**src/rtl/uart_tx_pkg.sv**
```systemverilog
// Shared types for the UART transmitter.
//   state_t        : encoding of the transmit FSM state. It is exported on the
//                    current_state port so that an external serial-line
//                    selector can decode it.
//   LAST_BIT_INDEX : index of the final data bit (8 data bits, LSB first).
package uart_tx_pkg;

  typedef enum logic [2:0] {
    s_IDLE         = 3'd0,
    s_TX_START_BIT = 3'd1,
    s_TX_DATA_BITS = 3'd2,
    s_TX_STOP_BIT  = 3'd3,
    s_CLEANUP      = 3'd4
  } state_t;

  localparam logic [2:0] LAST_BIT_INDEX = 3'd7;

endpackage

```
**src/rtl/uart_tx_bit_timer.sv**
```systemverilog
// Bit-period timer for the UART transmitter.
//   i_Clock    : system clock
//   i_Rst_n    : asynchronous reset, active-low
//   clear      : synchronous clear of the period counter
//   enable     : count while high
//   period_end : high during the last cycle (CLKS_PER_BIT-1) of a bit period
// The counter runs 0..CLKS_PER_BIT-1. It wraps to 0 on its own at the end of
// each period, so back-to-back bit periods need no extra clear.
module uart_tx_bit_timer #(
  parameter int CLKS_PER_BIT = 87
) (
  input  logic i_Clock,
  input  logic i_Rst_n,
  input  logic clear,
  input  logic enable,
  output logic period_end
);

  localparam int W = (CLKS_PER_BIT > 1) ? $clog2(CLKS_PER_BIT) : 1;
  localparam logic [W-1:0] LAST = W'(CLKS_PER_BIT - 1);

  logic [W-1:0] count;

  assign period_end = enable && (count == LAST);

  always_ff @(posedge i_Clock or negedge i_Rst_n) begin
    if (!i_Rst_n) begin
      count <= '0;
    end else if (clear) begin
      count <= '0;
    end else if (enable) begin
      count <= period_end ? '0 : count + 1'b1;
    end
  end

endmodule

```
**src/rtl/uart_tx_fsm.sv**
```systemverilog
// UART transmit sequencer: start bit, 8 data bits (LSB first), stop bit.
//   i_Clock       : system clock
//   i_Rst_n       : asynchronous reset, active-low
//   i_Tx_DV       : request strobe; it is honoured only in s_IDLE
//   i_Tx_Byte     : byte to send; it is latched when the request is accepted
//   current_state : registered FSM state
//   bit_index     : data bit currently on the line
//   o_Tx_Byte     : latched byte; it holds steady for the whole frame
//   o_Tx_Active   : high while a frame is on the line
//   o_Tx_Done     : single-cycle pulse that is high in s_CLEANUP
//
// state          | meaning
// s_IDLE         | line idle; waiting for i_Tx_DV
// s_TX_START_BIT | start bit, lasts one bit period
// s_TX_DATA_BITS | data bits 0..7, one bit period each
// s_TX_STOP_BIT  | stop bit, lasts one bit period
// s_CLEANUP      | one cycle; o_Tx_Done is asserted
module uart_tx_fsm
  import uart_tx_pkg::*;
#(
  parameter int CLKS_PER_BIT = 87
) (
  input  logic       i_Clock,
  input  logic       i_Rst_n,
  input  logic       i_Tx_DV,
  input  logic [7:0] i_Tx_Byte,
  output state_t     current_state,
  output logic [2:0] bit_index,
  output logic [7:0] o_Tx_Byte,
  output logic       o_Tx_Active,
  output logic       o_Tx_Done
);

  state_t     next_state;
  logic [2:0] bit_index_nxt;
  logic [7:0] tx_byte_nxt;
  logic       active_nxt;
  logic       done_nxt;
  logic       timer_en;
  logic       period_end;

  // The timer runs only in the three timed states. It is held clear in
  // s_IDLE and s_CLEANUP, so every timed state starts counting from 0.
  assign timer_en = (current_state == s_TX_START_BIT) ||
                    (current_state == s_TX_DATA_BITS) ||
                    (current_state == s_TX_STOP_BIT);

  uart_tx_bit_timer #(
    .CLKS_PER_BIT(CLKS_PER_BIT)
  ) u_bit_timer (
    .i_Clock   (i_Clock),
    .i_Rst_n   (i_Rst_n),
    .clear     (!timer_en),
    .enable    (timer_en),
    .period_end(period_end)
  );

  always_ff @(posedge i_Clock or negedge i_Rst_n) begin
    if (!i_Rst_n) begin
      current_state <= s_IDLE;
      bit_index     <= 3'd0;
      o_Tx_Byte     <= 8'h00;
      o_Tx_Active   <= 1'b0;
      o_Tx_Done     <= 1'b0;
    end else begin
      current_state <= next_state;
      bit_index     <= bit_index_nxt;
      o_Tx_Byte     <= tx_byte_nxt;
      o_Tx_Active   <= active_nxt;
      o_Tx_Done     <= done_nxt;
    end
  end

  always_comb begin
    next_state    = current_state;
    bit_index_nxt = bit_index;
    tx_byte_nxt   = o_Tx_Byte;
    active_nxt    = o_Tx_Active;
    done_nxt      = 1'b0;

    case (current_state)
      s_IDLE: begin
        bit_index_nxt = 3'd0;
        active_nxt    = 1'b0;
        if (i_Tx_DV) begin
          tx_byte_nxt = i_Tx_Byte;
          active_nxt  = 1'b1;
          next_state  = s_TX_START_BIT;
        end
      end
      s_TX_START_BIT: begin
        if (period_end) begin
          bit_index_nxt = 3'd0;
          next_state    = s_TX_DATA_BITS;
        end
      end
      s_TX_DATA_BITS: begin
        if (period_end) begin
          if (bit_index < LAST_BIT_INDEX) begin
            bit_index_nxt = bit_index + 3'd1;
          end else begin
            bit_index_nxt = 3'd0;
            next_state    = s_TX_STOP_BIT;
          end
        end
      end
      s_TX_STOP_BIT: begin
        // Clear Active and raise Done on the same edge, so that Done
        // appears in s_CLEANUP.
        if (period_end) begin
          active_nxt = 1'b0;
          done_nxt   = 1'b1;
          next_state = s_CLEANUP;
        end
      end
      s_CLEANUP: begin
        next_state = s_IDLE;
      end
      default: begin
        next_state    = s_IDLE;
        bit_index_nxt = 3'd0;
        active_nxt    = 1'b0;
      end
    endcase
  end

endmodule

```
**config.mk**
```make
export PLATFORM = asap7
export DESIGN_NAME = uart_tx_fsm
export DESIGN_NICKNAME = d
export VERILOG_FILES = /design/src/rtl/uart_tx_pkg.sv /design/src/rtl/uart_tx_bit_timer.sv /design/src/rtl/uart_tx_fsm.sv
export SDC_FILE = /design/constraint.sdc
export NUM_CORES = 1
export LEC_CHECK = 0
export ABC_CLOCK_PERIOD_IN_PS = 800
export BUFFER_PORTS_ARGS = -buffer_cell BUFx2_ASAP7_75t_R
export CAP_MARGIN = 40
export CORE_UTILIZATION = 59
export CORNER = WC
export DETAILED_ROUTE_END_ITERATION = 10
export PLACE_DENSITY_LB_ADDON = 0.1
export SLEW_MARGIN = 40
export SYNTH_ARGS = -nofsm -noshare
export SYNTH_HDL_FRONTEND = slang
export SYNTH_SLANG_ARGS = --single-unit
```
**constraint.sdc**
```tcl
# times in ps, capacitances in fF
create_clock -name i_Clock -period 800 [get_ports i_Clock]
set_input_delay 40 -clock i_Clock [delete_from_list [all_inputs] [get_ports i_Clock]]
set_output_delay 40 -clock i_Clock [all_outputs]
set_load 2 [all_outputs]
```
==> metrics.md, run 1 <==
| Metric | Value |
|---|---|
| Status | complete, no violations |
| Post_cts resized | 0 |
| Pin count of the biggest net entering global routing | 24 |
| Fin cells | 207 |
| Deepest level of the CTS H-tree | 1 |
| P&R area growth vs syn | 22.9% |
| Clock buffer depth | 2 |
| Final Slew Violations | 0 |
| Largest family of logic cells by synthesized area | simple AND/OR/NAND/NOR gates |
| Overall power | 0.0297 mW |
| Adder-cell area share of the yosys netlist | 0% |
| Req. time, crit path | 842 ps |
| R2R depth | 5 |
| Hold Vio Cnt, Final | 0 |
| CTS tree | built |
| Vias | 1,238 |
| Io pins | 27 |
| Num CTS Buffers | 3 |
| Compound-gate portion of the synthesized area | 13.5% |
| Die ar. | 55.4 um^2 |
| Row cnt | 19 |
| Hold Path Class | in2async |
| Post-route cell area | 21.5 um^2 |
| Worst EP arrival | 426 ps |
| Crit end category | register |
| Number of diodes | 0 |
| Post-CTS Setup Bufs | 0 |
| Final GP Congestion | 0.518 |
| # Max-Cap Violations | 0 |
| Setup Viol. Count Final | 0 |
| Post-DP Area | 21.1 um^2 |
| Critical path class | reg2reg |
| Fin Hold WS | 4.70 ps |
| Reg2reg start | current_state[1]$_DFFE_PN0P_ |
| Via-per-instance ratio | 5.98 |
| DRC viols | 0 |
| CTS root buf | BUFx2 |
| Max VDD drop | 1160 uV |
| Core ar. | 27.7 um^2 |
| Netlist Area Pre-Place | 17.5 um^2 |
| PwrDens | 1380 nW/um^2 |
| Setup crit start kind | register |
| DIE WIDTH | 7.44 um |
| Starting Density | 63.1% |
| Vias in the first global route | 1,153 |
| Remaining antenna violation count | 0 |
| Layout cell share with drive strength beyond 1 | 31.4% |
| Die height | 7.44 um |
| Simple-gate share of the synthesized area | 26.1% |
| R2r endpoint | u_bit_timer.count[4]$_DFF_PN0_ |
| Main flop type after synthesis | DFFASRHQNx1 |
| Cells after DPL | 202 |
| Port bufs | 26 |
| Crit path from | current_state[1]$_DFFE_PN0P_ |
| Fin crit share | 48.1% |
| Setup TNS | 0 ps |
| Seq cells post-synth | 23 |
| HPWL Detailed | 231 um |
| Starting DRT DRC Count | 13 |
| Clock latency on the worst-skew pair | 71 ps |
| Worst-path clk slew | 59 ps |
| Unique masters post-synth | 26 |
| Leakage power | 244 nW |
| Post-layout minimum cycle time | 385 ps |
| Max Clock Skew | 7.57 ps |
| Drt first pass iters | 2 |
| Crit Path Max Fanout | 9 |
| Ys Warns | 1 |
| Routed wire length per instance | 1.47 um |
| Post-Route WL | 305 um |
| Max_slew headroom | 52.7% |
| Synthesized area per cell | 0.147 um^2 |
| Fmax | 2600 MHz |
| Grt total ovfl | 0 |
| R2R setup slack | 415 ps |
| Register area share after synthesis | 49.9% |
| Mapped Cells | 119 |
| Clock tree sinks | 23 |
| Worst Tran Pin Value | 151 ps |
| Asr flop ratio synth | 100% |
| RSZ-0062 raised after global routing | no |
| Post-synthesis xor/xnor area fraction | 3.75% |
| Global Route Usage Sum | 6.72% |
| First-pass GRT wire length | 497 um |
| Nets | 181 |
==> cells in the final DEF (no fill, tap or decap), types with 2 or more instances in the layout <==
cell type,instances
TIEHIx1,23
DFFASRHQNx1,23
OR2x2,2
NAND3x1,2
AND3x1,11
AND4x1,4
BUFx2,31
INVx1,16
OR3x1,11
NOR2x1,4
AO21x1,6
OA21x2,8
OAI21x1,5
XOR2x2,2
OR4x1,3
NAND2x1,4
AND2x2,5
INVx2,2
==> where the power goes <==
| group | leakage, nW | internal [mW] | total (mW) | switching [mW] |
|---|---|---|---|---|
| Combinational | 194 | 0.000568 | 0.00224 | 0.00148 |
| Sequential | 46.6 | 0.0158 | 0.0158 | 0 |
| Clock | 3.77 | 0.00397 | 0.0116 | 0.00761 |
==> state kept, by name, summed over array words and instances (netlist names) <==
register	flops
o_Tx_Active	1
u_bit_timer.count	7
bit_index	3
current_state	3
o_Tx_Byte	8
o_Tx_Done	1
==> layout make-up <==
cell class,instances,area (um^2)
flip-flops and latches,23,8.72
multi-input cells,74,7.58
fillers,147,6.21
repair buffers,27,1.97
well taps,38,1.11
tie cells,23,1.01
inverters,18,0.816
clock buffers,4,0.292
==> cells in the mapped netlist (2+ instances only) <==
| master | number | area [um^2] |
|---|---|---|
| AO21x1 | 6 | 0.525 |
| OA21x2 | 8 | 0.816 |
| OAI21x1 | 5 | 0.583 |
| INVx2 | 2 | 0.117 |
| AND2x2 | 5 | 0.437 |
| OR3x1 | 11 | 0.962 |
| NAND3x1 | 2 | 0.321 |
| INVx1 | 16 | 0.700 |
| BUFx3 | 2 | 0.175 |
| NOR2x1 | 4 | 0.350 |
| DFFASRHQNx1 | 23 | 8.72 |
| AND4x1 | 4 | 0.408 |
| OR4x1 | 3 | 0.306 |
| NAND2x1 | 4 | 0.350 |
| AND3x1 | 11 | 0.962 |
| OR2x2 | 2 | 0.175 |
| XOR2x2 | 2 | 0.321 |
==> critical path, stage by stage, from the launching register on <==
cell and delay (ps):
DFFASRHQNx1 152, INVx2 50, OA21x2 51, OA21x2 52, OAI21x1 27, AOI21x1 21
==> cell families after synthesis <==
| kind of cell | Yosys count |
|---|---|
| AOI/OAI and AO/OA | 22 |
| other | 1 |
| xor gates and xnor gates | 4 |
| buffers and inverters | 21 |
| and+or+nand+nor | 48 |
| DFF | 23 |
==> repair_timing <==
action	in CTS	in global routing
hold buffers	1	0
setup endpoints to repair	0	0
hold endpoints to repair	23	0
==> metal layers <==
layer / up-vias / wire length [um] / track usage, %
M7: - / 0 / 0
M6: 0 / 0 / 0
M5: 0 / 13 / 2.37
M4: 14 / 21 / 1.67
M3: 73 / 151 / 13.9
M2: 678 / 118 / 14.8
M1: 473 / - / -
==> metrics by stage <==
step           utilization, %  worst slack, ps
3_3_place_gp             76.3              432
4_1_cts                  77.6              419
3_5_place_dp             76.3              424
5_1_grt                  77.6              407
6_report                 77.6              415
2_1_floorplan               -              436
==> how the worst max path moves through the flow <==
stage	endpoint	slack, ps	cells after the start
after floorplan	u_bit_timer.count[6]$_DFF_PN0_	436	5
after global placement	u_bit_timer.count[6]$_DFF_PN0_	432	5
after detailed placement	u_bit_timer.count[6]$_DFF_PN0_	424	5
after CTS	u_bit_timer.count[6]$_DFF_PN0_	419	5
after global routing	u_bit_timer.count[4]$_DFF_PN0_	407	5
final	u_bit_timer.count[4]$_DFF_PN0_	415	5
No activity file was read; power rests on OpenSTA's default activity.
==> inputs of run 2 (changes only) <==
Settings changed: ABC_CLOCK_PERIOD_IN_PS 800 to 400, CORE_UTILIZATION 59 to 55.
Clock period 800 ps to 400 ps, I/O delays scaled along.
==> metrics.md, run 2 (same netlist as run 1, synthesis figures left out) <==
| Metric | Value |
|---|---|
| Status | complete, no violations (unchanged) |
| CTS root buf | BUFx2 (unchanged) |
| Remaining antenna violation count | 0 (unchanged) |
| Crit Path Max Fanout | 5 (was 9) |
| Most frequent cells in the layout | BUFx2, DFFASRHQNx1, TIEHIx1, INVx1 (unchanged) |
| Nets | 202 (was 181) |
| Clock tree sinks | 23 (unchanged) |
| Max FFs per register | 8 (unchanged) |
| Reg2reg start | u_bit_timer.count[1]$_DFF_PN0_ (was current_state[1]$_DFFE_PN0P_) |
| Worst path depth | 5 (unchanged) |
| Most flops, register | o_Tx_Byte (unchanged) |
| Critical-path cell list | OR3x1 > OR2x2 > OR3x1 > XNOR2x1 > AND2x4 (was INVx2 > OA21x2 > OA21x2 > OAI21x1 > AOI21x1) |
| Seq. cell area | 8.72 um^2 (unchanged) |
| M4 WL | 28 um (was 21 um) |
| Number of diodes | 0 (unchanged) |
| Clock buffer depth | 2 (unchanged) |
| WP buf/inv | 0 (was 1) |
| Num CTS Buffers | 3 (unchanged) |
| Post_cts resized | 0 (unchanged) |
| M3 WL | 166 um (was 151 um) |
| PwrDens | 2880 nW/um^2 (was 1380 nW/um^2) |
| Max_slew headroom | 51.3% (was 52.7%) |
| Setup slack after layout | 24.0 ps (was 415 ps) |
| Fin Hold WS | 3.85 ps (was 4.70 ps) |
| P&R area growth vs syn | 32.8% (was 22.9%) |
| Io pins | 27 (unchanged) |
| Most common cell on crit path | OR3x1 (was OA21x2) |
| Critical path class | reg2reg (unchanged) |
| WL M2 | 120 um (was 118 um) |
| Drt first pass iters | 4 (was 2) |
| Routed wire length per instance | 1.41 um (was 1.47 um) |
| DRC viols | 0 (unchanged) |
| Biggest regs | o_Tx_Byte: 8 flops, u_bit_timer.count: 7 flops (unchanged) |
| Fillers | 152 (was 147) |
| HPWL Detailed | 241 um (was 231 um) |
| Worst EP arrival | 428 ps (was 426 ps) |
| Worst Tran Pin Value | 156 ps (was 151 ps) |
| Die height | 7.64 um (was 7.44 um) |
| Post-Route WL | 324 um (was 305 um) |
| Setup TNS | 0 ps (unchanged) |
| Final Slew Violations | 0 (unchanged) |
| Commonest non-fill, non-tap cell in the layout | BUFx2 (unchanged) |
| Leakage power | 280 nW (was 244 nW) |
| R2R depth | 5 (unchanged) |
| Starting Density | 58.2% (was 63.1%) |
| Row cnt | 20 (was 19) |
| Layout cell share with drive strength beyond 1 | 38.9% (was 31.4%) |
| Pre-CTS WS | 31.1 ps (was 424 ps) |
| Via-per-instance ratio | 5.74 (was 5.98) |
| Setup Viol. Count Final | 0 (unchanged) |
| CTS tree | built (unchanged) |
| Max Clock Skew | 7.18 ps (was 7.57 ps) |
| Multi-input gate area | 7.58 um^2 (unchanged) |
| Grt total ovfl | 0 (unchanged) |
| Hold Path Class | in2async (unchanged) |
| RSZ-0062 raised after global routing | no (unchanged) |
| CP top delay family | simple AND/OR/NAND/NOR gates (was flip-flops) |
| Final GP Congestion | 0.497 (was 0.518) |
| Delay of the slowest critical-path stage | 125 ps (was 152 ps) |
| Pin count of the biggest net entering global routing | 24 (unchanged) |
| Fin crit share | 94.0% (was 48.1%) |
| Vias in the first global route | 1,153 (unchanged) |
| Cells after DPL | 209 (was 202) |
| Fin cells | 230 (was 207) |
| DIE WIDTH | 7.64 um (was 7.44 um) |
| Crit end category | register (unchanged) |
| Deepest level of the CTS H-tree | 1 (unchanged) |
| R2r endpoint | u_bit_timer.count[6]$_DFF_PN0_ (was u_bit_timer.count[4]$_DFF_PN0_) |
| Hold Vio Cnt, Final | 0 (unchanged) |
| # Max-Cap Violations | 0 (unchanged) |
| Starting DRT DRC Count | 31 (was 13) |
| R2R setup slack | 24 ps (was 415 ps) |
| Req. time, crit path | 452 ps (was 842 ps) |
| Core ar. | 30.0 um^2 (was 27.7 um^2) |
| Die ar. | 58.3 um^2 (was 55.4 um^2) |
| Worst-path clk slew | 58 ps (was 59 ps) |
| Port bufs | 26 (unchanged) |
| Setup crit start kind | register (unchanged) |
| CP max stage cell | DFFASRHQNx1 (unchanged) |
| Clock latency on the worst-skew pair | 71 ps (about the same) |
| First-pass GRT wire length | 516 um (was 497 um) |
| Max VDD drop | 2320 uV (was 1160 uV) |
| Vias | 1,320 (was 1,238) |
| Global Route Usage Sum | 6.86% (was 6.72%) |
| Fmax | 2660 MHz (was 2600 MHz) |
| Post-layout minimum cycle time | 376 ps (was 385 ps) |
run 2: timing repair:
action / CTS / global route
hold buffers: 12 / 5
setup buffers: 0 / 0
hold endpoints to repair: 27 / 5
run 2: power by group:
group | internal [mW] | total (mW) | switching [mW]
Combinational | 0.00210 | 0.00560 | 0.00327
Clock | 0.0143 | 0.0297 | 0.0154
Sequential | 0.0316 | 0.0317 | 0
Total | 0.0480 | 0.0669 | 0.0187
run 2: final cells by class:
| type | count | share of cell area (%) |
|---|---|---|
| well taps | 40 | 5.03 |
| tie cells | 23 | 4.33 |
| clock buffers | 4 | 1.82 |
| inverters | 18 | 3.52 |
| multi-input cells | 74 | 32.7 |
| flip-flops and latches | 23 | 37.6 |
| repair buffers | 48 | 15.1 |
run 2: per-layer routing:
metal / track usage [%] / up-vias / share of wire, %
M6: 0 / 0 / 0
M5: 2.31 / 0 / 2.8
M1: - / 514 / -
M3: 14.0 / 72 / 51
M4: 1.98 / 12 / 8.6
M2: 15.4 / 722 / 37
M7: 0 / - / 0
run 2: worst max-delay path by stage:
stage / start / end / slack (ps)
floorplan: u_bit_timer.count[0]$_DFF_PN0_ / u_bit_timer.count[6]$_DFF_PN0_ / 36
global placement: u_bit_timer.count[1]$_DFF_PN0_ / u_bit_timer.count[6]$_DFF_PN0_ / 40
detailed placement: u_bit_timer.count[1]$_DFF_PN0_ / u_bit_timer.count[6]$_DFF_PN0_ / 31
CTS: u_bit_timer.count[1]$_DFF_PN0_ / u_bit_timer.count[6]$_DFF_PN0_ / 26
global route: current_state[2]$_DFFE_PN0P_ / o_Tx_Byte[5]$_DFFE_PN0P_ / 11
finish: u_bit_timer.count[1]$_DFF_PN0_ / u_bit_timer.count[6]$_DFF_PN0_ / 24
run 2: metrics by stage:
stage / util (%) / area, um^2 / power [mW]
floorplan: - / 18.4 / 0.0343
global placement: 71.7 / 21.5 / 0.0368
detailed placement: 71.7 / 21.5 / 0.0369
CTS: 76.1 / 22.8 / 0.0669
global route: 77.3 / 23.2 / 0.0698
finish: 77.3 / 23.2 / 0.0669
run 2: tightest hold or removal path: cells and delay by family:
| kind | cells | cell delay [ps] |
|---|---|---|
| buffers and inverters | 3 | 115 |
==> inputs of run 3 (changes only) <==
--- a/config.mk
+++ b/config.mk
@@ -9,4 +9,5 @@
 export BUFFER_PORTS_ARGS = -buffer_cell BUFx2_ASAP7_75t_R
 export CAP_MARGIN = 40
+export CORE_MARGIN = 1
 export CORE_UTILIZATION = 55
 export CORNER = WC
==> constraint.sdc (replaced) <==
# times in ps, capacitances in fF
create_clock -name i_Clock -period 400 [get_ports i_Clock]
set_input_delay 80 -clock i_Clock [delete_from_list [all_inputs] [get_ports i_Clock]]
set_output_delay 80 -clock i_Clock [all_outputs]
set_load 2 [all_outputs]
==> metrics.md, run 3 (same netlist as run 1, synthesis figures left out) <==
| Metric | Value |
|---|---|
| Status | complete, no violations (unchanged) |
| # Max-Cap Violations | 0 (unchanged) |
| Crit Path Max Fanout | 5 (unchanged) |
| Setup Viol. Count Final | 0 (unchanged) |
| HPWL Detailed | 241 um (unchanged) |
| Deepest level of the CTS H-tree | 1 (unchanged) |
| Starting Density | 58.2% (unchanged) |
| Worst setup endpoint | u_bit_timer.count[6]$_DFF_PN0_ (unchanged) |
| Clock tree sinks | 23 (unchanged) |
| Post-route cell area | 22.1 um^2 (was 23.2 um^2) |
| DRC viols | 0 (unchanged) |
| Core ar. | 30.0 um^2 (unchanged) |
| Starting DRT DRC Count | 31 (unchanged) |
| Setup TNS | 0 ps (unchanged) |
| Multi-input gate area | 7.58 um^2 (unchanged) |
| Die height | 7.64 um (unchanged) |
| Max Clock Skew | 6.99 ps (was 7.18 ps) |
| Seq. cell area | 8.72 um^2 (unchanged) |
| Port bufs | 26 (unchanged) |
| PwrDens | 2950 nW/um^2 (was 2880 nW/um^2) |
| Fillers | 160 (was 152) |
| M4 WL | 29 um (was 28 um) |
| Reg2reg start | u_bit_timer.count[1]$_DFF_PN0_ (unchanged) |
| Internal cell power | 0.0469 mW (was 0.0480 mW) |
| Hold Vio Cnt, Final | 0 (unchanged) |
| Hold Path Class | in2async (unchanged) |
| Post-DP Area | 21.5 um^2 (unchanged) |
| Nets | 187 (was 202) |
| Crit end category | register (unchanged) |
| Max FFs per register | 8 (unchanged) |
| Post-layout minimum cycle time | 375 ps (was 376 ps) |
| DIE WIDTH | 7.64 um (unchanged) |
| Layout cell share with drive strength beyond 1 | 33.7% (was 38.9%) |
| Pre-CTS WS | 31.1 ps (unchanged) |
| Remaining antenna violation count | 0 (unchanged) |
| Die ar. | 58.3 um^2 (unchanged) |
| Sequential share of power | 48.5% (was 47.3%) |
| Vias | 1,211 (was 1,320) |
| Fin Hold WS | 21.2 ps (was 3.85 ps) |
| Clk pwr share | 45.1% (was 44.3%) |
| RSZ-0062 raised after global routing | no (unchanged) |
| Drt first pass iters | 5 (was 4) |
| Row cnt | 20 (unchanged) |
| M3 WL | 149 um (was 166 um) |
| Req. time, crit path | 451 ps (was 452 ps) |
| Biggest regs | o_Tx_Byte: 8 flops, u_bit_timer.count: 7 flops (unchanged) |
| Fin crit share | 93.9% (was 94.0%) |
| WL M2 | 116 um (was 120 um) |
| Via-per-instance ratio | 5.63 (was 5.74) |
| Critical path class | reg2reg (unchanged) |
| Post-Route WL | 304 um (was 324 um) |
| Max_slew headroom | 52.8% (was 51.3%) |
| Setup slack after layout | 24.5 ps (was 24.0 ps) |
| Io pins | 27 (unchanged) |
| Comb pwr share | 6.3% (was 8.4%) |
| Commonest non-fill, non-tap cell in the layout | BUFx2 (unchanged) |
| Post_cts resized | 0 (unchanged) |
| Leakage power | 262 nW (was 280 nW) |
| Sw frac | 27.7% (was 27.9%) |
| Most flops, register | o_Tx_Byte (unchanged) |
| Setup crit start kind | register (unchanged) |
| CTS root buf | BUFx2 (unchanged) |
| R2r endpoint | u_bit_timer.count[6]$_DFF_PN0_ (unchanged) |
| Crit path from | u_bit_timer.count[1]$_DFF_PN0_ (unchanged) |
| Vias in the first global route | 1,117 (was 1,153) |
| Final Slew Violations | 0 (unchanged) |
| Grt total ovfl | 0 (unchanged) |
| P_sw | 0.0181 mW (was 0.0187 mW) |
| R2R depth | 5 (unchanged) |
| Worst EP arrival | 427 ps (was 428 ps) |
| Global Route Usage Sum | 6.55% (was 6.86%) |
| Final GP Congestion | 0.497 (unchanged) |
| R2R setup slack | 25 ps (was 24 ps) |
| Worst Tran Pin Value | 151 ps (was 156 ps) |
| Routed wire length per instance | 1.41 um (about the same) |
| Number of diodes | 0 (unchanged) |
| Overall power | 0.0653 mW (was 0.0669 mW) |
| CTS tree | built (unchanged) |
| Clock latency on the worst-skew pair | 71 ps (about the same) |
| Most frequent cells in the layout | BUFx2, DFFASRHQNx1, TIEHIx1, INVx1 (unchanged) |
| Num CTS Buffers | 3 (unchanged) |
| Pin count of the biggest net entering global routing | 24 (unchanged) |
| Clock buffer depth | 2 (unchanged) |
| Worst-path clk slew | 57 ps (was 58 ps) |
| Max VDD drop | 2300 uV (was 2320 uV) |
| First-pass GRT wire length | 496 um (was 516 um) |
| Fmax | 2660 MHz (about the same) |
| P&R area growth vs syn | 26.6% (was 32.8%) |
-- run 3: cell count changes in the layout (fill, tap and decap cells not counted) --
cell	change
BUFx3	+1
BUFx2	-16
-- run 3: per-stage QoR --
stage | util [%] | std cells
after detailed placement | 71.7 | 209
after floorplan | - | 141
after global routing | 73.7 | 215
after global placement | 71.7 | 209
after CTS | 73.2 | 213
final | 73.7 | 215
-- run 3: area by class of cell --
cell class / instances / area share [%]
Sequential cell: 23 / 39.4
Multi-Input combinational cell: 74 / 34.3
Timing Repair Buffer: 33 / 10.9
Tap cell: 40 / 5.27
Tie cell: 23 / 4.55
Inverter: 18 / 3.69
Clock buffer: 4 / 1.91
-- run 3: worst min path at each step --
stage / start / to / slack [ps] / depth (start not counted)
after global routing: i_Rst_n / o_Tx_Byte[6]$_DFFE_PN0P_ / 19 / 1
final: i_Rst_n / o_Tx_Byte[6]$_DFFE_PN0P_ / 21 / 1
after global placement: o_Tx_Byte[3]$_DFFE_PN0P_ / o_Tx_Byte[3]$_DFFE_PN0P_ / 102 / 2
after detailed placement: o_Tx_Byte[6]$_DFFE_PN0P_ / o_Tx_Byte[6]$_DFFE_PN0P_ / 102 / 2
after CTS: i_Rst_n / o_Tx_Byte[6]$_DFFE_PN0P_ / 21 / 1
after floorplan: i_Rst_n / bit_index[0]$_DFFE_PN0P_ / 52 / 0
-- run 3: layer usage --
layer	vias up	part of all wire, %	track usage (%)
M1	484	-	-
M2	655	38	15.4
M3	60	49	12.7
M4	12	9.5	1.91
M5	0	3.0	2.31
M6	0	0	0
M7	-	0	0
-- run 3: worst max-delay path: stages (launching register included) --
cell and delay [ps]:
DFFASRHQNx1 124, OR3x1 66, OR2x2 53, OR3x1 58, XNOR2x1 23, AND2x4 30
-- run 3: power groups by stage --
stage	registers (mW)	clock network, mW	logic (mW)
6_report	0.0317	0.0295	0.00414
5_1_grt	0.0317	0.0322	0.00443
4_1_cts	0.0317	0.0304	0.00411
3_5_place_dp	0.0328	0	0.00410
3_3_place_gp	0.0328	0	0.00407
2_1_floorplan	0.0328	0	0.00151
-- run 3: repair_timing --
| action | CTS | global route |
|---|---|---|
| hold buffers | 0 | 0 |
| endpoints found under the setup margin | 0 | 1 |
| setup buffers | 0 | 2 |
